File: src/rtl/csr_counter_array.sv
// Machine counter/timer CSR unit: mcycle, minstret, mhpmcounter/mhpmevent, mcountinhibit and user shadows.
// Build option: define CSR_HPM_EN to implement the NUM_HPM event counters; otherwise their addresses hit and read 0.
module csr_counter_array #(
    parameter int unsigned COUNTER_W  = 64,
    parameter int unsigned NUM_HPM    = 4,
    parameter int unsigned NUM_EVENTS = 8
) (
    input  logic                  clk,
    input  logic                  rst,
    input  logic                  cmd_csr_ex,
    input  logic [11:0]           csr_ofs_ex,
    input  logic [4:0]            csr_uimm_ex,
    input  logic [2:0]            csr_op2_ex,
    input  logic [31:0]           rs1_sel,
    input  logic                  stall,
    input  logic                  retire,
    input  logic [NUM_EVENTS-1:0] event_in,
    output logic                  csr_cnt_hit,
    output logic [31:0]           csr_cnt_rd_data
);
    localparam int unsigned HI_W = COUNTER_W - 32;
`ifdef CSR_HPM_EN
    localparam int unsigned EVT_W    = 256;
    localparam logic [31:0] HPM_MASK = 32'(((64'd1 << NUM_HPM) - 64'd1) << 3);
`else
    localparam logic [31:0] HPM_MASK = 32'd0;
`endif
    localparam logic [31:0] INH_MASK = 32'h0000_0005 | HPM_MASK;

    // A counter either takes the CSR write (one half) or its increment, never both.
    function automatic logic [COUNTER_W-1:0] cnt_next(
        input logic [COUNTER_W-1:0] cur,
        input logic                 wr,
        input logic                 hi,
        input logic [31:0]          wd,
        input logic                 inc
    );
        cnt_next = cur;
        if (wr) begin
            if (hi) cnt_next[COUNTER_W-1:32] = wd[HI_W-1:0];
            else    cnt_next[31:0]           = wd;
        end else if (inc) begin
            cnt_next = cur + COUNTER_W'(1);
        end
    endfunction

    logic [4:0] idx;
    logic       hi_half;
    logic       cnt_range;
    logic       is_mcnt;
    logic       is_shadow;
    logic       is_cnt;
    logic       is_inh;
    logic       is_evt;

    // Address decode: counter pages 0xB/0xC share the low/high layout, 0x320-0x33F holds controls.
    always_comb begin
        idx       = csr_ofs_ex[4:0];
        hi_half   = csr_ofs_ex[7];
        cnt_range = (csr_ofs_ex[6:5] == 2'b00) && (idx != 5'd1);
        is_mcnt   = (csr_ofs_ex[11:8] == 4'hB) && cnt_range;
        is_shadow = (csr_ofs_ex[11:8] == 4'hC) && cnt_range;
        is_cnt    = is_mcnt || is_shadow;
        is_inh    = (csr_ofs_ex == 12'h320);
        is_evt    = (csr_ofs_ex[11:5] == 7'h19) && (idx >= 5'd3);
    end

    assign csr_cnt_hit = is_cnt || is_inh || is_evt;

    logic [COUNTER_W-1:0] mcycle_q;
    logic [COUNTER_W-1:0] minstret_q;
    logic [31:0]          inhibit_q;

`ifdef CSR_HPM_EN
    logic [COUNTER_W-1:0] hpm_cnt [NUM_HPM];
    logic [7:0]           hpm_evt [NUM_HPM];
    logic [EVT_W-1:0]     evt_vec;

    // Bit k of evt_vec is event_in[k-1]; selector 0 and out-of-range selectors land on zeros.
    assign evt_vec = EVT_W'({event_in, 1'b0});
`else
    logic unused_evt;
    assign unused_evt = ^event_in;
`endif

    logic [COUNTER_W-1:0] cnt_sel;
    logic [7:0]           evt_sel;

    always_comb begin
        cnt_sel = '0;
        evt_sel = '0;
        if (idx == 5'd0) cnt_sel = mcycle_q;
        if (idx == 5'd2) cnt_sel = minstret_q;
`ifdef CSR_HPM_EN
        for (int unsigned i = 0; i < NUM_HPM; i++) begin
            if (idx == 5'(i + 3)) begin
                cnt_sel = hpm_cnt[i];
                evt_sel = hpm_evt[i];
            end
        end
`endif
    end

    always_comb begin
        csr_cnt_rd_data = '0;
        if (is_cnt) begin
            csr_cnt_rd_data = hi_half ? 32'(cnt_sel[COUNTER_W-1:32]) : cnt_sel[31:0];
        end else if (is_inh) begin
            csr_cnt_rd_data = inhibit_q;
        end else if (is_evt) begin
            csr_cnt_rd_data = 32'(evt_sel);
        end
    end

    logic [31:0] wsrc;
    logic [31:0] wdata;
    logic        we;
    logic        wr_mcycle;
    logic        wr_minstret;

    // Read-modify-write operand; shadows hit but never produce a write strobe.
    always_comb begin
        wsrc = csr_op2_ex[2] ? 32'(csr_uimm_ex) : rs1_sel;
        case (csr_op2_ex[1:0])
            2'b01:   wdata = wsrc;
            2'b10:   wdata = csr_cnt_rd_data | wsrc;
            2'b11:   wdata = csr_cnt_rd_data & ~wsrc;
            default: wdata = csr_cnt_rd_data;
        endcase
        we          = cmd_csr_ex && csr_cnt_hit && !stall && (csr_op2_ex[1:0] != 2'b00) && !is_shadow;
        wr_mcycle   = we && is_mcnt && (idx == 5'd0);
        wr_minstret = we && is_mcnt && (idx == 5'd2);
    end

    always_ff @(posedge clk) begin
        if (rst) begin
            mcycle_q   <= '0;
            minstret_q <= '0;
            inhibit_q  <= '0;
        end else begin
            mcycle_q   <= cnt_next(mcycle_q, wr_mcycle, hi_half, wdata, !inhibit_q[0]);
            minstret_q <= cnt_next(minstret_q, wr_minstret, hi_half, wdata, retire && !inhibit_q[2]);
            if (we && is_inh) inhibit_q <= wdata & INH_MASK;
        end
    end

`ifdef CSR_HPM_EN
    for (genvar g = 0; g < NUM_HPM; g++) begin : g_hpm
        logic [COUNTER_W-1:0] cnt_q;
        logic [7:0]           evt_q;
        logic                 wr_cnt;
        logic                 wr_evt;
        logic                 inc;

        assign wr_cnt     = we && is_mcnt && (idx == 5'(g + 3));
        assign wr_evt     = we && is_evt && (idx == 5'(g + 3));
        assign inc        = evt_vec[evt_q] && !inhibit_q[g + 3];
        assign hpm_cnt[g] = cnt_q;
        assign hpm_evt[g] = evt_q;

        always_ff @(posedge clk) begin
            if (rst) begin
                cnt_q <= '0;
                evt_q <= '0;
            end else begin
                cnt_q <= cnt_next(cnt_q, wr_cnt, hi_half, wdata, inc);
                if (wr_evt) evt_q <= wdata[7:0];
            end
        end
    end
`endif

endmodule

File: config.mk
export PLATFORM = ihp-sg13g2
export DESIGN_NAME = csr_counter_array
export DESIGN_NICKNAME = d
export VERILOG_FILES = /design/src/rtl/csr_counter_array.sv
export SDC_FILE = /design/constraint.sdc
export NUM_CORES = 1
export LEC_CHECK = 0
export BUFFER_PORTS_ARGS = -buffer_cell sg13g2_buf_2
export CORE_ASPECT_RATIO = 1.4
export CORE_MARGIN = 30
export CORE_UTILIZATION = 25
export DETAILED_ROUTE_END_ITERATION = 8
export PLACE_DENSITY_LB_ADDON = 0.12
export SYNTH_ARGS = -nofsm -noshare
export SYNTH_HDL_FRONTEND = slang
export SYNTH_SLANG_ARGS = --single-unit
File: constraint.sdc
create_clock -name clk -period 2 [get_ports clk]
set_input_delay 0.2 -clock clk [delete_from_list [all_inputs] [get_ports clk]]
set_output_delay 0.2 -clock clk [all_outputs]
set_load 0.05 [all_outputs]
# == Word level (Yosys, flattened, before mapping) ==
# Index checks and enable logic that the tools add are counted.
# op_classes
n_addsub,2
magnitude_cmp,1
eq_ne,14
muxes,13
bitwise,3
n_reduce_logical,27
# op_table
op,count
two-way mux 64 bit,6
two-way mux 32 bit,5
adder 64 x 1 -> 64 bit (second input constant),2
case mux 32 bit (3 select lines),1
bitwise AND 32 bit,1
NOT 32 bit,1
bitwise OR 32 bit,1
logical AND 1 bit,13
equality test 12 x 10 -> 1 bit (second input constant),1
equality test 4 bit (second input constant),2
inequality test 2 bit (second input constant),4
AND reduction 2 bit,4
equality test 7 x 5 -> 1 bit (second input constant),1
equality test 5 x 2 -> 1 bit (second input constant),1
>= comparator 5 x 2 -> 1 bit (second input constant),1
zero test 5 bit,1
inequality test 5 x 1 -> 1 bit (second input constant),1
equality test 2 bit (second input constant),2
nonzero test 2 bit,2
zero test 1 bit,3
logical OR 1 bit,3
two-way mux 3 bit,1
equality test 2 x 1 -> 1 bit (second input constant),1
zero test 2 bit,1
inequality test 2 x 1 -> 1 bit (second input constant),1
# totals
reg_bits,130
output_inout_bits,33
elab_cells,65

# == Logic depth before layout (Yosys ltp) ==
# Gate-level depths: netlist (run 1).
# depth
depth_word,14
ltp_mapped,11
ltp_nobuf,6

# == Least setup slack after synthesis (run 1) ==
# No wires, ideal clock.
# synth_path
path_kind,input to register
from,input port csr_ofs_ex[0]
to,register mcycle_q[28]
setup_time_ps,138
arrival_ps,1440
required_ps,1862
setup_slack_ps,422
cell_stages,10
path_cell_list,buf_4 -> or4_1 -> buf_4 -> nor3_2 -> buf_4 -> and3_2 -> buf_1 -> a21oi_1 -> mux2_1 -> a221oi_1
# synth_rtl
element,line_no,rtl
"start, declared",11,"input logic [11:0] csr_ofs_ex,"
zero test 5 bit / inequality test 5 x 1 -> 1 bit (equally long branches),"92, 60",
two-way mux 64 bit / logical AND 1 bit (equally long branches),"92, 60",
"two-way mux 64 bit, or another cell as far along",93,if (idx == 5'd2) cnt_sel = minstret_q;
two-way mux 32 bit / logical OR 1 bit (equally long branches),"107, 63",
two-way mux 32 bit (*),106,if (is_cnt) begin
via csr_cnt_rd_data[28],19,output logic [31:0] csr_cnt_rd_data
bitwise AND 32 bit / bitwise OR 32 bit (equally long branches),"127, 126",
case mux 32 bit (3 select lines) (*),124,case (csr_op2_ex[1:0])
two-way mux 32 bit (*),40,if (hi) cnt_next[COUNTER_W-1:32] = wd[HI_W-1:0];
two-way mux 64 bit (*),39,if (wr) begin
"end signal, assigned",141,"mcycle_q <= cnt_next(mcycle_q, wr_mcycle, hi_half, wdata, !inhibit_q[0]);"
"end, declared",70,logic [COUNTER_W-1:0] mcycle_q;
# Mark *: on every way through the listed nets, which the timed path passes. The rest lies on a longest branch. The select of a mux whose other input is x is not followed.
# A chain may end at the register's enable or synchronous reset.

# == Worst setup path in the final report (run 1) ==
# layout_path
from,register minstret_q[25]
to,register minstret_q[36]
# layout_via
elab_chain_len,3
# layout_rtl
element,line_no,rtl
"start, declared",71,logic [COUNTER_W-1:0] minstret_q;
"start signal, assigned",142,"minstret_q <= cnt_next(minstret_q, wr_minstret, hi_half, wdata, retire && !inhibit_q[2]);"
adder 64 x 1 -> 64 bit,43,cnt_next = cur + COUNTER_W'(1);
two-way mux 64 bit,42,end else if (inc) begin
two-way mux 64 bit,39,
# No other way between the ends. The select of a mux whose other input is x is not followed.

==> results.txt, run 1 <==
Core ar. -> 92,000 µm²
FF-to-FF End -> minstret_q[36]
P_int -> 0.00732 W
Post_cts resized -> 0
I/O pin count -> 98
Clock slew at reported path FFs -> 20 ps
CP Max Fanout -> 4
Initial Util -> 0.251
Router iterations before antenna repair -> 5
Residual DRC -> 0
Synth area leaders -> dfrbpq_1, mux4_1, buf_2
Hold_sp -> rst
Largest net degree at the start of global routing -> 17
CTS root buffer -> buf_16
Max H-tree Level -> 5
First-pass GRT wire length -> 123 mm
Fmax -> 0.534 GHz
IO Port Bufs -> 89
Max-cap violations -> 0
Cells after Synth -> 1,715
RSZ-0062 raised after global routing -> false
CP required -> 2170 ps
Total number of yosys warnings -> 1
Critical Path Source -> minstret_q[25]
Post-DR wirelength/cell -> 44.5 µm
Library cells used by synthesis -> 37
Placed insts -> 1,957
Min cycle time layout -> 1870 ps
Worst Hold Depth -> 3
Data arrival, critical path -> 2040 ps
Die ar. -> 133,000 µm²
Comb pwr share -> 0.067
Part of the cycle the worst path needs -> 0.937
Largest area contributor in the netlist -> dfrbpq_1
Clk buf depth -> 3
Reg2Reg Depth -> 7
CTS tree -> done
Total wire length -> 89.4 mm
DRT iter0 DRCs -> 1,194
CP endpoint kind -> flip-flop
Die H -> 420 µm
Non-filler cells, final -> 2,009
Hold path endpoint -> minstret_q[44]
Initial antenna violation count -> 0
Setup Crit Path Kind -> flip-flop to flip-flop
Vias in the first global route -> 13,713
Inserted Clock Buffers -> 49
Startpoint types -> flip-flop
Tightest Pin Transition -> 461 ps
VDD IR max -> 10.2 mV
Die W -> 317 µm
Hpwl dp -> 75.1 mm
Gr ovfl total -> 0
Count of final hold-check violations -> 0
Leakage Power -> 4160 nW
Max-slew violations -> 0
Predominant post-synthesis flop cell -> dfrbpq_1
P_sw -> 0.00168 W
N_taps -> 0
GPL Wtd Cong -> 0.515
Min-delay worst type -> input pin to flip-flop
Part of the Yosys area used for sequential elements -> 0.276
Via count -> 14,244
Share of cells above drive strength 1 -> 0.139
Synth cell count leaders -> buf_2, dfrbpq_1, buf_1
Synthesized area per cell -> 13.5 µm²
Reg-to-Reg Start -> minstret_q[25]
Max-fanout violation count -> 1
R2R setup slack -> 130 ps
Antenna Violating Nets Remaining -> 0
Failing checks -> max-fanout violations
Number of synthesized register bits -> 130
Status -> finished with violations
Std cell rows -> 95
Layout Skew -> 7.43 ps
Clock sink total -> 130
Diode count -> 0
Setup TNS Final -> 0 ps
Reg power frac -> 0.393
Power density over cell area -> 334 nW/µm²
Clock group share of total power -> 0.540
Mapped Area -> 23,100 µm²
Synth top area share -> 0.276
Fillcell total -> 6,426
Skew-Pair Late Insertion Delay -> 300 ps
Rel. slew slack -> 0.816
Net Sw Frac -> 0.187
Final net count -> 2,074
Final setup viols -> 0
Via-to-Cell Ratio -> 7.09
Global Route Usage Sum -> 0.0872
Layout area overhead -> 16.9%
==> cell families after synthesis <==
| kind of cell | after synthesis | synth area share |
|---|---|---|
| AOI/OAI and AO/OA | 332 | 0.152 |
| xor gates and xnor gates | 1 | 0.000629 |
| buffers and inverters | 376 | 0.150 |
| DFF | 130 | 0.276 |
| muxes | 62 | 0.0764 |
| other | 1 | 0.000314 |
| and+or+nand+nor | 813 | 0.345 |
==> registers in the layout, summed over array words and instances (netlist names) <==
| signal | cells |
|---|---|
| minstret_q | 64 |
| inhibit_q | 2 |
| mcycle_q | 64 |
==> cell usage in the layout, fill, tap and decap left out, types with 3 or more instances in the layout <==
master,instances
a21o_1,24
a21oi_1,109
a21oi_2,3
a221oi_1,59
a22oi_1,36
and2_1,53
and3_1,22
and3_2,11
and4_1,21
buf_1,249
buf_16,49
buf_2,138
buf_4,17
buf_8,23
dfrbpq_1,130
inv_1,65
mux2_1,30
mux4_1,32
nand2_1,90
nand2_2,5
nand2b_1,58
nand3_1,105
nand3b_1,8
nand4_1,100
nor2_1,114
nor2_2,3
nor2b_1,41
nor3_1,69
nor3_2,11
nor4_1,50
nor4_2,19
o21ai_1,101
or2_1,16
or3_1,4
or4_1,12
tiehi,130
==> cell type report <==
cell class	count	area (µm²)	share of cell area
multi-input combinational	1208	13200	0.491
sequential	130	6370	0.236
timing repair buffer	427	3850	0.143
clock buffer	49	2220	0.0824
tie	130	943	0.0350
inverter	63	343	0.0127
clock inverter	2	10.9	0.000404
==> metrics by stage <==
stage	utilization	instance area, µm²	setup WS [ps]	total power [W]	hold WS, ps
2_1_floorplan	-	24000	422	0.00392	285
3_3_place_gp	0.269	24700	77.2	0.00417	314
3_5_place_dp	0.269	24700	63.1	0.00417	319
4_1_cts	0.293	27000	124	0.00903	249
5_1_grt	0.293	27000	30.0	0.00922	256
6_report	0.293	27000	127	0.00901	293
==> timing repair <==
action                                  in CTS  in global routing
endpoints found under the setup margin       0                  2
setup buffers                                0                  1
hold buffers                                 0                  0
==> critical path, stage by stage, from the launching register on <==
cell and delay [ps]:
dfrbpq_1 230, nand4_1 210, buf_1 140, nor4_2 320, nand3_1 370, nor4_1 210
mux2_1 210, a21oi_1 60
==> how the worst max path moves through the flow <==
stage                                 to  slack (ps)  cells after the start
after floorplan             mcycle_q[28]         420                     10
after global placement      mcycle_q[29]          80                     10
after detailed placement    mcycle_q[30]          60                      9
after CTS                   mcycle_q[45]         120                      6
after global routing      minstret_q[61]          30                      8
final                     minstret_q[36]         130                      7
==> power groups by stage <==
stage	registers (W)	clock network, W	logic [W]
4_1_cts	0.00354	0.00488	0.000604
3_3_place_gp	0.00357	0	0.000604
3_5_place_dp	0.00357	0	0.000602
2_1_floorplan	0.00356	0	0.000364
6_report	0.00354	0.00486	0.000604
5_1_grt	0.00354	0.00503	0.000657
==> metal layers <==
| layer | vias to the layer above | global-route usage | wire, µm |
|---|---|---|---|
| Metal1 | 6689 | - | - |
| Metal2 | 6830 | 0.214 | 44200 |
| Metal3 | 699 | 0.135 | 38400 |
| Metal4 | 26 | 0.00749 | 6380 |
| Metal5 | - | 0.000391 | 355 |
No activity file was read; power rests on OpenSTA's default activity.
==> inputs of run 2 (changes only) <==
- clock period: 2 -> 1.9 ns (I/O delays scaled with it)
==> run 2 against run 1 <==
  * The run still ends with max-fanout violations unresolved
  * Via count rose by 1.2%
  * Global-route usage rose by 0.063 points
  * Non-clock buffer count rose by 31
  * Critical path type unchanged
  * Critical endpoint is now minstret_q[61]
  * Highest routed layer unchanged
==> results.txt, run 2 (same netlist as run 1, synthesis figures left out) <==
Metal2 WL -> 45.1 mm
CP endpoint kind -> flip-flop
Leakage Power -> 4130 nW
RSZ-0062 raised after global routing -> false
Part of the cycle the worst path needs -> 0.971
Die H -> 420 µm
Antenna Violating Nets Remaining -> 0
Min-delay worst type -> input pin to flip-flop
Data arrival, critical path -> 2030 ps
Most frequent cells in the layout -> buf_1, buf_2, dfrbpq_1, tiehi, nor2_1
Fillcell total -> 6,429
Tightest Pin Transition -> 513 ps
Inserted Clock Buffers -> 49
Gr ovfl total -> 0
Fin Hold WS -> 132 ps
Share of cells above drive strength 1 -> 0.147
Residual DRC -> 0
Clock slew at reported path FFs -> 20 ps
Metal3 WL -> 38.7 mm
Final net count -> 2,105
DP Area -> 25,100 µm²
Post-DR wirelength/cell -> 44.1 µm
Total wire length -> 90.0 mm
Final setup viols -> 0
DRT iter0 DRCs -> 1,265
Max-cap violations -> 0
Std cell rows -> 95
Vias in the first global route -> 13,813
Power density over cell area -> 347 nW/µm²
Failing checks -> max-fanout violations
Die W -> 317 µm
First-pass GRT wire length -> 124 mm
Max-slew violations -> 0
Min cycle time layout -> 1850 ps
Die ar. -> 133,000 µm²
Layout area overhead -> 18.7%
Final Instance Area -> 27,400 µm²
Clk buf depth -> 3
IO Port Bufs -> 89
CTS tree -> done
VDD IR max -> 11.3 mV
I/O pin count -> 98
Multi-input logic area -> 13,200 µm²
Metal4 Routed Length -> 6.00 mm
GPL Wtd Cong -> 0.518
Leading cell type in the layout, fill and taps excluded -> buf_1
CTS root buffer -> buf_16
CP required -> 2090 ps
Global Route Usage Sum -> 0.0879
Initial antenna violation count -> 0
Diode count -> 0
Via count -> 14,422
# hold bufs at CTS -> 0
Skew-Pair Late Insertion Delay -> 310 ps
Initial Util -> 0.251
Largest net degree at the start of global routing -> 17
Core ar. -> 92,000 µm²
Startpoint types -> flip-flop
Status -> finished with violations
Clock sink total -> 130
N_taps -> 0
Router iterations before antenna repair -> 5
Via-to-Cell Ratio -> 7.07
Uppermost layer routed -> Metal5
Fmax -> 0.542 GHz
Hpwl dp -> 75.2 mm
CP Max Fanout -> 7
Setup Crit Path Kind -> flip-flop to flip-flop
Rel. slew slack -> 0.795
Count of final hold-check violations -> 0
Max-fanout violation count -> 1
R2R setup slack -> 50 ps
Largest regs -> mcycle_q x64, minstret_q x64, inhibit_q x2
Layout Skew -> 13.3 ps
Post_cts resized -> 0
Storage cell area -> 6370 µm²
Max H-tree Level -> 5
-- run 2: cell count changes in the layout (fill, tap and decap cells not counted), sizes merged --
cell,change
buf,+31
-- run 2: timing repair --
action / CTS / global route
setup buffers: 0 / 6
setup endpoints to repair: 0 / 8
hold endpoints to repair: 0 / 0
-- run 2: path summary, 6_finish.rpt --
check                                       to  depth (start not counted)            from
worst max-delay path            minstret_q[61]                          9  minstret_q[15]
worst max register to register  minstret_q[61]                          9  minstret_q[15]
worst min register to register  minstret_q[34]                          2  minstret_q[34]
worst min-delay path            minstret_q[46]                          2             rst
-- run 2: power breakdown --
group / total, W / internal [W] / switching (W)
combinational: 0.000652 / 0.000261 / 0.000391
sequential: 0.00373 / 0.00372 / 0.00000452
clock: 0.00514 / 0.00373 / 0.00140
total: 0.00952 / 0.00772 / 0.00179
-- run 2: metrics by stage --
step	setup TNS, ps	setup WS (ps)	utilization	std cells	power, W
4_1_cts	0	62.4	0.297	2034	0.00953
3_3_place_gp	-6.99	-6.99	0.273	1983	0.00440
6_report	0	54.5	0.298	2040	0.00952
3_5_place_dp	0	33.7	0.273	1983	0.00440
5_1_grt	0	10.5	0.298	2040	0.00975
2_1_floorplan	0	332	-	1844	0.00413
-- run 2: final cells by class --
class	instances	share of cell area
repair buffers	458	0.156
inverters	63	0.0125
clock buffers	49	0.0811
tie cells	130	0.0344
flip-flops and latches	130	0.232
multi-input cells	1208	0.483
clock inverters	2	0.000397
-- run 2: per-layer routing --
metal / GRT usage / up-vias
Metal1: - / 6753
Metal2: 0.216 / 6968
Metal3: 0.136 / 675
Metal4: 0.00727 / 26
Metal5: 0.0000521 / -
-- run 2: worst max-delay path: stages (launching register included) --
cell	delay [ps]
dfrbpq_1	220
nand4_1	200
buf_1	160
nor4_1	160
buf_1	240
nand4_1	160
buf_2	170
nor3_1	190
mux2_1	200
nand2_1	30
==> inputs of run 3 (changes only) <==
- CAP_MARGIN: unset -> 20
- PLACE_DENSITY_LB_ADDON: 0.12 -> unset
- RECOVER_POWER: unset -> 50
==> run 3 against run 2 <==
  * The run still ends with max-fanout violations unresolved
  * Flip-flop and latch count unchanged
  * Wire length is 9.6% lower
  * Register-to-register slack better by 20 ps
  * Largest cell class unchanged
  * Largest power group unchanged
==> results.txt, run 3 (same netlist as run 1, synthesis figures left out) <==
Via count -> 15,086
Fmax -> 0.534 GHz
Layout Skew -> 23.6 ps
CTS tree -> done
Count of final hold-check violations -> 0
Diode count -> 0
Most frequent cells in the layout -> buf_1, dfrbpq_1, tiehi
Leakage Power -> 4200 nW
Max-cap violations -> 0
Clock slew at reported path FFs -> 20 ps
Non-filler cells, final -> 1,991
CTS root buffer -> buf_16
Final worst slack -> 26.1 ps
Rel. slew slack -> 0.771
Max-slew violations -> 0
Max H-tree Level -> 5
Gr ovfl total -> 0
Vias in the first global route -> 13,833
CP endpoint kind -> flip-flop
Layout area overhead -> 15.8%
Power density over cell area -> 351 nW/µm²
Min-delay worst type -> input pin to flip-flop
Placed insts -> 1,939
Clock sink total -> 130
Tightest Pin Transition -> 575 ps
Router iterations before antenna repair -> 5
Hpwl dp -> 67.9 mm
Largest net degree at the start of global routing -> 17
Final Instance Area -> 26,700 µm²
Status -> finished with violations
Share of cells above drive strength 1 -> 0.126
Core ar. -> 92,000 µm²
Via-to-Cell Ratio -> 7.58
Die H -> 420 µm
Fin Hold WS -> 239 ps
Final setup viols -> 0
Die ar. -> 133,000 µm²
Data arrival, critical path -> 2050 ps
Inserted Clock Buffers -> 49
DP Area -> 24,600 µm²
Max-fanout violation count -> 1
Post-DR wirelength/cell -> 40.9 µm
Skew-Pair Late Insertion Delay -> 310 ps
Storage cell area -> 6370 µm²
Global Route Usage Sum -> 0.0783
DRT iter0 DRCs -> 1,850
CP Max Fanout -> 8
Final net count -> 2,056
Total wire length -> 81.3 mm
Std cell rows -> 95
Worst Hold Depth -> 3
IO Port Bufs -> 89
CP required -> 2080 ps
VDD IR max -> 6.49 mV
Initial antenna violation count -> 0
Setup TNS Final -> 0 ps
Fillcell total -> 6,269
# hold bufs at CTS -> 0
R2R setup slack -> 70 ps
Part of the cycle the worst path needs -> 0.986
Min cycle time layout -> 1870 ps
Multi-input logic area -> 13,200 µm²
GPL Wtd Cong -> 0.595
Failing checks -> max-fanout violations
Reg2Reg Depth -> 7
Setup Crit Path Kind -> input pin to flip-flop
Clk buf depth -> 3
I/O pin count -> 98
Startpoint types -> input pin
Largest regs -> mcycle_q x64, minstret_q x64, inhibit_q x2
Leading cell type in the layout, fill and taps excluded -> buf_1
Residual DRC -> 0
DP Worst Slack -> -29.6 ps
Die W -> 317 µm
N_taps -> 0
Initial Util -> 0.251
RSZ-0062 raised after global routing -> false
First-pass GRT wire length -> 114 mm
Antenna Violating Nets Remaining -> 0
run 3: cell types whose count changed in the layout (fill, tap and decap cells not counted), sizes merged:
cell	delta
buf	-49
run 3: power breakdown:
group / internal (W) / switching, W
registers: 0.00372 / 0.00000828
logic: 0.000245 / 0.000376
clock network: 0.00373 / 0.00130
run 3: path summary, 6_finish.rpt:
| kind | start | end |
|---|---|---|
| hold / removal | rst | mcycle_q[61] |
| hold reg to reg | mcycle_q[63] | mcycle_q[63] |
| setup / recovery | csr_op2_ex[1] | mcycle_q[36] |
| setup reg to reg | mcycle_q[10] | mcycle_q[62] |
run 3: metal layers:
| layer | vias to the layer above | part of all wire | routed length [µm] | track usage |
|---|---|---|---|---|
| Metal1 | 6645 | - | - | - |
| Metal2 | 7031 | 0.43 | 34900 | 0.190 |
| Metal3 | 1345 | 0.39 | 31700 | 0.108 |
| Metal4 | 65 | 0.17 | 13900 | 0.0229 |
| Metal5 | - | 0.010 | 846 | 0.00198 |
run 3: critical path, cell delays in order:
cell and delay [ps]:
buf_1 230, or2_1 190, nand4_1 140, buf_1 220
nor3_1 280, buf_1 240, nor2_1 80, buf_1 230
o21ai_1 150, a21oi_1 90
run 3: final cells by class:
class,instances,share of cell area
Timing Repair Buffer,409,0.137
Inverter,63,0.0128
Multi-Input combinational cell,1208,0.493
Clock buffer,49,0.0832
Sequential cell,130,0.238
Clock inverter,2,0.000407
Tie cell,130,0.0353
run 3: what timing repair did:
action	CTS	global route
pin swaps	1	1
endpoints found under the setup margin	1	2
resized for setup	1	0
setup buffers	0	1
run 3: stage by stage:
step,utilization,total power (W)
global placement,0.267,0.00436
detailed placement,0.267,0.00436
floorplan,-,0.00413
finish,0.290,0.00939
global route,0.290,0.00957
CTS,0.292,0.00937
